File: config.mk
export PLATFORM = ihp-sg13g2
export DESIGN_NAME = fifo_rd_packer
export DESIGN_NICKNAME = d
export VERILOG_FILES = /design/src/rtl/fifo_rd_packer.sv
export SDC_FILE = /design/constraint.sdc
export NUM_CORES = 1
export LEC_CHECK = 0
export ABC_AREA = 1
export BUFFER_PORTS_ARGS = -buffer_cell sg13g2_buf_2
export CORE_MARGIN = 25
export CORE_UTILIZATION = 40
export DETAILED_ROUTE_END_ITERATION = 6
export PLACE_DENSITY = 0.7
export SYNTH_ARGS = -nofsm -noshare
export SYNTH_HDL_FRONTEND = slang
export SYNTH_SLANG_ARGS = --single-unit
File: constraint.sdc
create_clock -name sys_clk -period 2.3 [get_ports sys_clk]
set_input_delay 0.46 -clock sys_clk [delete_from_list [all_inputs] [get_ports sys_clk]]
set_output_delay 0.46 -clock sys_clk [all_outputs]
set_load 0.02 [all_outputs]
File: src/rtl/fifo_rd_packer.sv
// Drains a SyncFIFO and packs RATIO consecutive words into one valid/ready output beat.
// A flush pulse pushes out whatever partial pack is held once the in-flight read lands.
module fifo_rd_packer #(
  parameter int unsigned WIDTH = 4,
  parameter int unsigned RATIO = 2,
  localparam int unsigned CntW = $clog2(RATIO + 1)
) (
  input  logic                   sys_clk,
  input  logic                   sys_rst_n,
  input  logic                   fifo_empty,
  output logic                   fifo_rden,
  input  logic [WIDTH-1:0]       fifo_rddata,
  input  logic                   flush,
  output logic                   m_valid,
  input  logic                   m_ready,
  output logic [WIDTH*RATIO-1:0] m_data,
  output logic [CntW-1:0]        m_cnt,
  output logic                   busy
);

  localparam int unsigned OccW = CntW + 1;

  typedef enum logic [0:0] {StRun, StFlush} state_e;

  state_e                          state_q, state_d;
  logic [RATIO-1:0][WIDTH-1:0]     pack_q, pack_d;
  logic [CntW-1:0]                 pack_cnt_q, pack_cnt_d;
  logic                            inflight_q, inflight_d;
  logic                            m_valid_q, m_valid_d;
  logic [WIDTH*RATIO-1:0]          m_data_q, m_data_d;
  logic [CntW-1:0]                 m_cnt_q, m_cnt_d;

  logic            out_free;
  logic            xfer;
  logic            flush_emit;
  logic            emit;
  logic [OccW-1:0] occ;
  logic [CntW-1:0] slot;

  always_comb begin
    out_free   = !m_valid_q || m_ready;
    xfer       = (pack_cnt_q == CntW'(RATIO)) && out_free;
    flush_emit = (state_q == StFlush) && !inflight_q && (pack_cnt_q != '0) && out_free;
    emit       = xfer || flush_emit;

    // Counting the in-flight word keeps a full pack from ever having a read behind it.
    occ = OccW'(pack_cnt_q) + OccW'(inflight_q) - (xfer ? OccW'(RATIO) : OccW'(0));
    fifo_rden = sys_rst_n && !fifo_empty && (state_q == StRun) && (occ < OccW'(RATIO));

    inflight_d = fifo_rden;

    // Emitting clears the pack so unused slots of a partial beat read as zero.
    pack_d = emit ? '0 : pack_q;
    slot   = emit ? '0 : pack_cnt_q;
    if (inflight_q) begin
      for (int unsigned i = 0; i < RATIO; i++) begin
        if (CntW'(i) == slot) pack_d[i] = fifo_rddata;
      end
    end
    pack_cnt_d = slot + CntW'(inflight_q);

    m_valid_d = m_valid_q && !m_ready;
    m_data_d  = m_data_q;
    m_cnt_d   = m_cnt_q;
    if (emit) begin
      m_valid_d = 1'b1;
      m_data_d  = pack_q;
      m_cnt_d   = pack_cnt_q;
    end

    state_d = state_q;
    unique case (state_q)
      StRun: begin
        if (flush) state_d = StFlush;
      end
      StFlush: begin
        if (!inflight_q && ((pack_cnt_q == '0) || out_free)) state_d = StRun;
      end
      default: state_d = StRun;
    endcase
  end

  always_ff @(posedge sys_clk) begin
    if (!sys_rst_n) begin
      state_q    <= StRun;
      pack_q     <= '0;
      pack_cnt_q <= '0;
      inflight_q <= 1'b0;
      m_valid_q  <= 1'b0;
      m_data_q   <= '0;
      m_cnt_q    <= '0;
    end else begin
      state_q    <= state_d;
      pack_q     <= pack_d;
      pack_cnt_q <= pack_cnt_d;
      inflight_q <= inflight_d;
      m_valid_q  <= m_valid_d;
      m_data_q   <= m_data_d;
      m_cnt_q    <= m_cnt_d;
    end
  end

  assign m_valid = m_valid_q;
  assign m_data  = m_data_q;
  assign m_cnt   = m_cnt_q;
  assign busy    = inflight_q || (pack_cnt_q != '0) || m_valid_q || (state_q != StRun);

endmodule
Yosys cells after proc, flatten, opt, wreduce, memory -nomap -nowiden
Index checks and enable logic that the tools add are counted.

Input port bits: 9. Bits in registers: 23. Output and inout bits: 13. Word-level logic and storage cells: 47.

Muxes and demuxes: 10. Equal/unequal tests: 2. $lt $le $gt $ge: 1. Reductions and logical operators: 22. $add $sub $neg: 3. Bitwise logic cells: 1.

Operator list (number): $mux W8 (2); $logic_and A1 B1 Y1 (9); $mux W4 (2); $logic_or A1 B1 Y1 (6); $logic_not A1 Y1 (4); $logic_not A2 Y1 (2); $mux W2 (2); $add A2 B1 Y3 (1); $lt A3 B2 Y1 const B (1); $mux W1 (3); $sub A3 B2 Y3 (1); $add A2 B1 Y2 (1); $eq A1 B2 Y1 const A (1); $eq A2 B2 Y1 const B (1); $pmux W1 S2 (1); $reduce_bool A2 Y1 (1); $not A1 Y1 (1).

Logic depth before layout (Yosys ltp)
Gate-level depths: netlist of the first run.

Depth in word-level cells: 9. Mapped depth: 8. Mapped depth without buffers: 7.

Least setup slack after synthesis of the first run
Ideal clock, no wire load.

Path kind: input-to-output. From: input port sys_rst_n. To: output port fifo_rden. Path slack: 1038 ps. Path buffers: 0. Data arrival time: 802 ps. Stages: 3. Required time: 1840 ps. Path through: inv_1 > nor3_1 > and3_1.

Word-level cells in the longest chain between the ends: 3.

RTL lines: from (decl) (RTL line 9) `input logic sys_rst_n,`; $logic_and A1 B1 Y1 (3 in series) (RTL line 48) `fifo_rden = sys_rst_n && !fifo_empty && (state_q == StRun) && (occ < OccW'(RATIO));`; to (decl) (RTL line 11) `output logic fifo_rden,`.

Every way passes these cells.

Final worst setup path of the first run
Same ends and word-level chain as after synthesis.

==> impl_metrics.yaml, run 1 <==
clocking:
  cts-root-buf: "buf_4"
  cts_resized: 0
  cts_tree: "done"
  cts.sinks: 23
  htree_levels: 2
  hold_buffers: 0
  clock_path_buffers: 2
  clk_latency_ps: 190
  clk_pin_slew_ps: 50
  postCtsSetupBuffers: 0
  numCtsBuffers: 5
global_routing:
  grt_usage: 0.0337
  antenna_found_initial: 0
  overflow: 0
  grt_max_degree: 9
  grt_first_pass_wirelength_microns: 5280
  grt_pass1_vias: 922
synthesis:
  netlist_area_sq_um: 2060
  ys_types: 19
  synth_top_area_frac: 0.547
  yosysTopAreaCell: "dfrbpq_1"
  ys_seq_elements: 23
  yosysWarnings: 1
  yosysSeqAreaShare: 0.547
  synthCells: 120
  postSynthAreaPerCell_sq_um: 17.2
  synthTopCellsByArea: "dfrbpq_1, nor2_1, nor3_2"
critical_path:
  regToRegStartpoint: "pack_cnt_q[0]"
  cp_common_cell: "buf_2"
  arrival_ps: 1030
  critPathBufInv: 3
  slowest_delay_ps: 160
  r2r_slack_ps: 1240
  r2r_end: "m_data[6]"
  crit_path_end_kind: "output pin"
  crit_path_max_fanout: 6
  critPathRequiredTime_ps: 1840
  r2r_cells: 7
  cp_top_family: "simple AND/OR/NAND/NOR gates"
  crit_path_cell_trace: "buf_2 -> inv_1 -> nor3_1 -> and3_1 -> buf_2"
  start_kind: "input pin"
  slowest_stage: "and3_1"
  crit_type: "in2out"
detailed_routing:
  firstDrtPassIters: 4
  wl_microns: 3250
  via_per_inst: 5.05
  drt-initial-drc-count: 68
  drtAntennaViolNets: 0
  wire_per_inst_microns: 19.2
  detailroute.via_count: 854
  route.metal4.wl_microns: 31
  drcViolationCount: 0
  metal2Wirelength_microns: 1810
  wl_metal3_microns: 1400
pwr:
  power.density_nw_per_um2: 348
  total_power_mw: 0.849
  power_leakage_nw: 157
  vdd_drop_max_v: 0.000912
layout:
  antenna_cells: 0
  final_cells: 169
  drive_above_1_share: 0.254
  area_growth_syn_to_layout_pct: 18.2
  fill_cells: 295
  layout.nets: 179
  post-route-cell-area_sq_um: 2440
floorplan:
  fp.coreArea_sq_um: 4830
  die_w_microns: 122
  tap_cells: 0
  ioPinCount: 22
  rows: 18
  die-area_sq_um: 14800
  initial_core_util: 0.426
  die_h_microns: 122
hold_path:
  hold_depth: 2
  hp-start: "pack_q[4]"
  min_path_type: "reg2reg"
  worstHoldEndpoint: "pack_q[4]"
timing:
  clock.fmax_mhz: 669
  fin_tns_setup_ps: 0
  maxSlewViolCount: 0
  slew_headroom: 0.902
  min_period_ps: 1490
  skew_ps: 5.54
  drv_fanout: 0
  finalHoldViolCount: 0
  min_period_over_period: 0.650
  worstMarginPinSlew_ps: 247
  rsz0062_at_grt: "no"
  setup_viol: 0
outcome:
  status: "complete, no violations"
placed_design:
  dp_cells: 163
  gp_congestion: 0.478
  dp_hpwl_microns: 2620
  placed_cell_area_sq_um: 2360
  io_buffers: 21
flow_run:
  maxCapViolCount: 0
placed cells by master, fill, tap and decap left out, drive strengths merged:
master / n
nand3b: 5
tiehi: 23
nor2: 27
and3: 2
a21oi: 11
dfrbpq: 23
nand2: 20
inv: 7
nor3: 11
buf: 32
nand3: 2
o21ai: 6
per-layer routing:
| layer | GRT usage | vias to the layer above | part of all wire |
|---|---|---|---|
| Metal5 | 0 | - | 0.0022 |
| Metal4 | 0 | 2 | 0.0095 |
| Metal3 | 0.0528 | 10 | 0.43 |
| Metal2 | 0.0860 | 356 | 0.56 |
| Metal1 | - | 486 | - |
cell type report:
| class | count | area, sq um | share of cell area |
|---|---|---|---|
| Tie cell | 23 | 167 | 0.0685 |
| Inverter | 6 | 45.4 | 0.0186 |
| Clock inverter | 1 | 5.44 | 0.00223 |
| Sequential cell | 23 | 1130 | 0.462 |
| Multi-Input combinational cell | 84 | 786 | 0.322 |
| Timing Repair Buffer | 27 | 234 | 0.0961 |
| Clock buffer | 5 | 72.6 | 0.0298 |
sequential cells by signal (all words and copies together), names as in the netlist:
signal	count
pack_q	8
m_cnt	2
inflight_q	1
pack_cnt_q	2
state_q	1
m_data	8
m_valid	1
synthesized netlist by cell type:
| cell | number |
|---|---|
| nor3_2 | 9 |
| inv_4 | 2 |
| tiehi | 1 |
| inv_2 | 1 |
| dfrbpq_1 | 23 |
| inv_1 | 3 |
| nand3_1 | 2 |
| nand2_1 | 18 |
| nor3_1 | 2 |
| and3_1 | 2 |
| buf_2 | 2 |
| nand2_2 | 2 |
| o21ai_1 | 6 |
| buf_8 | 3 |
| nand3b_1 | 5 |
| buf_1 | 1 |
| nor2_1 | 24 |
| nor2_2 | 3 |
| a21oi_1 | 11 |
how the worst max path moves through the flow:
stage	startpoint	to	slack [ps]	cells after the start
3_5_place_dp	sys_rst_n	fifo_rden	810	5
3_3_place_gp	sys_rst_n	fifo_rden	870	5
4_1_cts	sys_rst_n	fifo_rden	810	5
2_1_floorplan	sys_rst_n	fifo_rden	1040	3
5_1_grt	sys_rst_n	fifo_rden	760	5
6_report	sys_rst_n	fifo_rden	810	5
cell families (layout without fill, tap and decap cells):
| logic type | Yosys count | count (layout) | synth area share |
|---|---|---|---|
| compound gates | 17 | 17 | 0.0748 |
| simple gates | 67 | 67 | 0.306 |
| other cells | 1 | 23 | 0.00352 |
| buf+inv | 12 | 39 | 0.0687 |
| flops | 23 | 23 | 0.547 |
report_power, final:
| part | internal [mW] | switching, mW |
|---|---|---|
| combinational | 0.0361 | 0.0596 |
| sequential | 0.576 | 0.0112 |
| clock | 0.0814 | 0.0849 |
stage by stage:
step           utilization  setup slack [ps]  hold slack [ps]
6_report             0.504               806              301
5_1_grt              0.504               758              325
4_1_cts              0.504               805              303
3_5_place_dp         0.488               806              290
3_3_place_gp         0.488               865              288
2_1_floorplan            -              1040              274
worst min-delay path: cells and delay by family (launching register included):
kind | cells | cell delay, ps
AOI/OAI and AO/OA | 1 | 50
and+or+nand+nor | 1 | 40
DFF | 1 | 180
No activity file was read; power rests on OpenSTA's default activity.
==> run 2: changes to the inputs <==
ABC_AREA = 0   (was 1)
PLACE_DENSITY = 0.71   (was 0.7)
clock period = 1.5 ns   (was 2.3 ns; I/O delays follow)
==> run 2 against run 1 <==
Net effect:
- critical path depth is the same
- total power up 34%
- clock skew is 1.7 ps higher
- area after synthesis decreased by 7.6%
- flip-flop and latch count did not move
- critical path type is now reg2out
- largest power group unchanged
==> impl_metrics.yaml, run 2 <==
global_routing:
  grt_pass1_vias: 882
  overflow: 0
  grt_usage: 0.0368
  grt_first_pass_wirelength_microns: 5530
  antenna_found_initial: 0
  grt_max_degree: 9
critical_path:
  r2r_end: "m_data[6]"
  start_kind: "flip-flop"
  arrival_ps: 1060
  r2r_slack_ps: 350
  r2r_cells: 6
  critPathRequiredTime_ps: 1200
  crit_path_end_kind: "output pin"
  crit_type: "reg2out"
  regToRegStartpoint: "pack_cnt_q[0]"
  crit_path_max_fanout: 7
clocking:
  hold_buffers: 0
  clk_latency_ps: 200
  htree_levels: 2
  cts.sinks: 23
  clk_pin_slew_ps: 70
  numCtsBuffers: 5
  cts_tree: "done"
  cts-root-buf: "buf_2"
  clock_path_buffers: 2
hold_path:
  worstHoldEndpoint: "m_valid"
  hp-start: "sys_rst_n"
  hold_depth: 3
  min_path_type: "in2reg"
pwr:
  power_leakage_nw: 135
  power.density_nw_per_um2: 495
  vdd_drop_max_v: 0.00602
detailed_routing:
  metal2Wirelength_microns: 1840
  wl_microns: 3380
  via_per_inst: 5.22
  highest_layer: "Metal4"
  wire_per_inst_microns: 21.0
  route.metal4.wl_microns: 43
  wl_metal3_microns: 1500
  drcViolationCount: 0
  firstDrtPassIters: 4
  drt-initial-drc-count: 84
  detailroute.via_count: 841
  drtAntennaViolNets: 0
synthesis:
  synthCells: 110
  synth_most_common_cell: "nand2_1"
  synthTopCellsByArea: "dfrbpq_1, nand2_1, a21oi_1"
  ys.flop_type: "dfrbpq_1"
  yosysTopAreaCell: "dfrbpq_1"
  yosysWarnings: 1
  yosysSeqAreaShare: 0.591
  netlist_area_sq_um: 1910
  ys_types: 24
  synth_top_area_frac: 0.591
  ys_top_cells_by_count: "nand2_1, dfrbpq_1, a21oi_1"
  ys_seq_elements: 23
  postSynthAreaPerCell_sq_um: 17.3
placed_design:
  dp_cells: 155
  gp_congestion: 0.484
  placed_cell_area_sq_um: 2240
  io_buffers: 21
  dp_hpwl_microns: 2690
layout:
  layout.nets: 171
  area_growth_syn_to_layout_pct: 20.7
  fill_cells: 269
  drive_above_1_share: 0.199
  final_cell_mix: "nand2_1, buf_2, dfrbpq_1, tiehi, a21oi_1"
  final_common_cell: "nand2_1"
  antenna_cells: 0
  post-route-cell-area_sq_um: 2300
  final_cells: 161
floorplan:
  die_h_microns: 119
  die-area_sq_um: 14200
  ioPinCount: 22
  tap_cells: 0
  rows: 17
  initial_core_util: 0.435
  die_w_microns: 119
  fp.coreArea_sq_um: 4380
flow_run:
  maxCapViolCount: 0
timing:
  slew_headroom: 0.924
  maxSlewViolCount: 0
  rsz0062_at_grt: "no"
  min_period_ps: 1360
  worstMarginPinSlew_ps: 191
  min_period_over_period: 0.906
  drv_fanout: 0
  finalHoldViolCount: 0
  holdWs_ps: 272
  fin_tns_setup_ps: 0
  skew_ps: 7.27
  clock.fmax_mhz: 736
  setup_viol: 0
outcome:
  status: "complete, no violations"
-- run 2: cell count changes after synthesis, moves of 4 or more --
cell and delta:
a21oi_1 +6, nand2_1 +9, nand3_1 +7, nand3b_1 -4, nor2_1 -22, nor3_2 -9
-- run 2: area by class of cell --
cell class / instances / area [sq um] / area share
flip-flops and latches: 23 / 1130 / 0.490
repair buffers: 28 / 241 / 0.105
tie cells: 23 / 167 / 0.0726
clock buffers: 5 / 45.4 / 0.0197
clock inverters: 1 / 5.44 / 0.00237
inverters: 3 / 16.3 / 0.00710
multi-input cells: 78 / 697 / 0.303
-- run 2: critical path, stage by stage, from the launching register on --
cell      delay [ps]
dfrbpq_1         250
nand2_1          120
nor2_2            80
nor4_1           170
and2_1           140
buf_2            100
-- run 2: per-layer routing --
metal	GRT usage	vias up
Metal3	0.0554	7
Metal1	-	468
Metal4	0	0
Metal2	0.0967	366
Metal5	0	-
-- run 2: repair_timing --
item / CTS / global route
resized for setup: 0 / 1
hold endpoints to repair: 0 / 0
setup buffers: 0 / 0
setup endpoints to repair: 0 / 1
-- run 2: logic make-up after synthesis --
| group | share of synthesized area |
|---|---|
| and+or+nand+nor | 0.234 |
| AOI/OAI and AO/OA | 0.130 |
| DFF | 0.591 |
| buffers and inverters | 0.0410 |
| other | 0.00381 |
-- run 2: how the worst max path moves through the flow --
stage | start | to | cells past startpoint
finish | pack_cnt_q[0] | fifo_rden | 5
global route | pack_cnt_q[0] | fifo_rden | 5
CTS | pack_cnt_q[0] | fifo_rden | 5
detailed placement | sys_rst_n | fifo_rden | 5
global placement | sys_rst_n | fifo_rden | 5
floorplan | sys_rst_n | fifo_rden | 3
-- run 2: stage by stage --
stage	util	worst slack (ps)	power [mW]
6_report	0.525	141	1.14
5_1_grt	0.525	11.4	1.19
4_1_cts	0.524	88.0	1.15
3_5_place_dp	0.512	300	0.959
3_3_place_gp	0.512	337	0.957
2_1_floorplan	-	488	0.932
-- run 2: report_power, final --
group	internal (mW)	switching, mW	total [mW]
clock	0.0688	0.126	0.195
combinational	0.0342	0.0536	0.0879
sequential	0.846	0.00986	0.855
total	0.948	0.189	1.14
==> run 3: changes to the inputs <==
CORE_MARGIN = 20   (was 25)
PLACE_DENSITY = 0.73   (was 0.71)
clock period = 1.2 ns   (was 1.5 ns; I/O delays follow)
==> run 3 against run 2 <==
Net effect:
- via count is the same
- clock power up 25%
- critical path depth fell by 2
- largest cell class unchanged
- utilization rose by 0.37 points
- die area decreased by 16%
- highest routed layer unchanged
- critical endpoint is now busy
- total power rose by 25%
- sequential share of layout area decreased by 0.53 points
- hold slack got worse by 60 ps
==> impl_metrics.yaml, run 3 (synthesis gave the netlist of run 2 again) <==
outcome:
  status: "complete, no violations"
critical_path:
  slowest_stage: "dfrbpq_2"
  cp_top_family: "simple AND/OR/NAND/NOR gates"
  r2r_slack_ps: 190
  r2r_end: "pack_cnt_q[1]"
  crit_path_max_fanout: 7
  start_kind: "flip-flop"
  crit_path_cell_trace: "or2_2 -> or4_2 -> buf_2"
  r2r_cells: 5
  arrival_ps: 910
  critPathRequiredTime_ps: 960
  regToRegStartpoint: "state_q"
  slowest_delay_ps: 230
  crit_type: "reg2out"
  crit_path_end_kind: "output pin"
  critPathBufInv: 1
timing:
  min_period_over_period: 0.956
  maxSlewViolCount: 0
  finalHoldViolCount: 0
  min_period_ps: 1150
  drv_fanout: 0
  skew_ps: 10.4
  clock.fmax_mhz: 871
  setup_viol: 0
  slew_headroom: 0.910
  rsz0062_at_grt: "yes"
  worstMarginPinSlew_ps: 224
  holdWs_ps: 212
floorplan:
  tap_cells: 0
  fp.coreArea_sq_um: 4410
  die_h_microns: 109
  die_w_microns: 109
  ioPinCount: 22
  rows: 17
  die-area_sq_um: 11900
  initial_core_util: 0.432
detailed_routing:
  wl_microns: 3230
  metal2Wirelength_microns: 1880
  detailroute.via_count: 841
  drcViolationCount: 0
  drtAntennaViolNets: 0
  route.metal4.wl_microns: 63
  drt-initial-drc-count: 72
  wl_metal3_microns: 1280
  firstDrtPassIters: 4
  wire_per_inst_microns: 19.9
  via_per_inst: 5.19
global_routing:
  overflow: 0
  grt_max_degree: 9
  antenna_found_initial: 0
  grt_first_pass_wirelength_microns: 5180
  grt_usage: 0.0395
  grt_pass1_vias: 898
pwr:
  power.density_nw_per_um2: 612
  vdd_drop_max_v: 0.00477
  power_leakage_nw: 134
layout:
  drive_above_1_share: 0.235
  fill_cells: 271
  area_growth_syn_to_layout_pct: 22.4
  antenna_cells: 0
  layout.nets: 172
  post-route-cell-area_sq_um: 2330
  final_common_cell: "buf_2"
  final_cell_mix: "buf_2, nand2_1, tiehi"
clocking:
  htree_levels: 2
  cts_tree: "done"
  cts.sinks: 23
  numCtsBuffers: 5
  postCtsSetupBuffers: 0
  hold_buffers: 0
  clk_pin_slew_ps: 70
  clock_path_buffers: 2
  clk_latency_ps: 200
  cts-root-buf: "buf_2"
placed_design:
  io_buffers: 21
  gp_congestion: 0.504
  placed_cell_area_sq_um: 2260
  dp_hpwl_microns: 2610
hold_path:
  hp-start: "fifo_rddata[3]"
  hold_depth: 3
  min_path_type: "in2reg"
  worstHoldEndpoint: "pack_q[3]"
flow_run:
  maxCapViolCount: 0
==> run 3: changes by cell type in the layout (fill, tap and decap cells not counted), sizes merged <==
cell / delta
buf: +1
==> run 3: report_power, final <==
group	total [mW]	switching, mW	internal (mW)
Combinational	0.115	0.0688	0.0460
Clock	0.243	0.157	0.0860
Sequential	1.07	0.0118	1.06
Total	1.43	0.238	1.19
==> run 3: per-layer routing <==
| layer | track usage | share of wire |
|---|---|---|
| Metal5 | 0 | 0 |
| Metal4 | 0 | 0.020 |
| Metal3 | 0.0574 | 0.40 |
| Metal2 | 0.107 | 0.58 |
==> run 3: area by class of cell <==
cell class,count,area (sq um),area share
Clock buffer,5,45.4,0.0195
Clock inverter,1,5.44,0.00233
Inverter,3,16.3,0.00700
Multi-Input combinational cell,78,708,0.304
Sequential cell,23,1130,0.485
Tie cell,23,167,0.0716
Timing Repair Buffer,29,259,0.111
==> run 3: worst max path at each step <==
stage / startpoint / end / slack, ps / depth (start not counted)
after detailed placement: sys_rst_n / fifo_rden / 130 / 5
after global placement: sys_rst_n / fifo_rden / 180 / 5
final: pack_cnt_q[0] / busy / 50 / 3
after CTS: pack_cnt_q[0] / busy / 10 / 3
after global routing: pack_cnt_q[0] / fifo_rden / -10 / 5
after floorplan: pack_cnt_q[0] / fifo_rden / 290 / 4
==> run 3: per-stage QoR <==
stage	setup slack, ps	instances	setup TNS (ps)	utilization	power (mW)
finish	52.5	162	0	0.529	1.43
floorplan	292	132	0	-	1.17
global placement	181	156	0	0.513	1.20
detailed placement	125	156	0	0.513	1.20
global route	-14.2	162	-14.2	0.529	1.47
CTS	12.1	162	0	0.528	1.43
==> run 3: worst min-delay path, delay by kind of cell <==
kind / cells / cell delay, ps
buffers and inverters: 1 / 60
AO/OA/AOI/OAI: 1 / 40
AND/OR/NAND/NOR: 1 / 40
==> run 3: repair_timing <==
| item | CTS | global route |
|---|---|---|
| endpoints found under the hold margin | 0 | 0 |
| pin swaps | 0 | 0 |
| resized for setup | 2 | 2 |
| endpoints found under the setup margin | 1 | 2 |
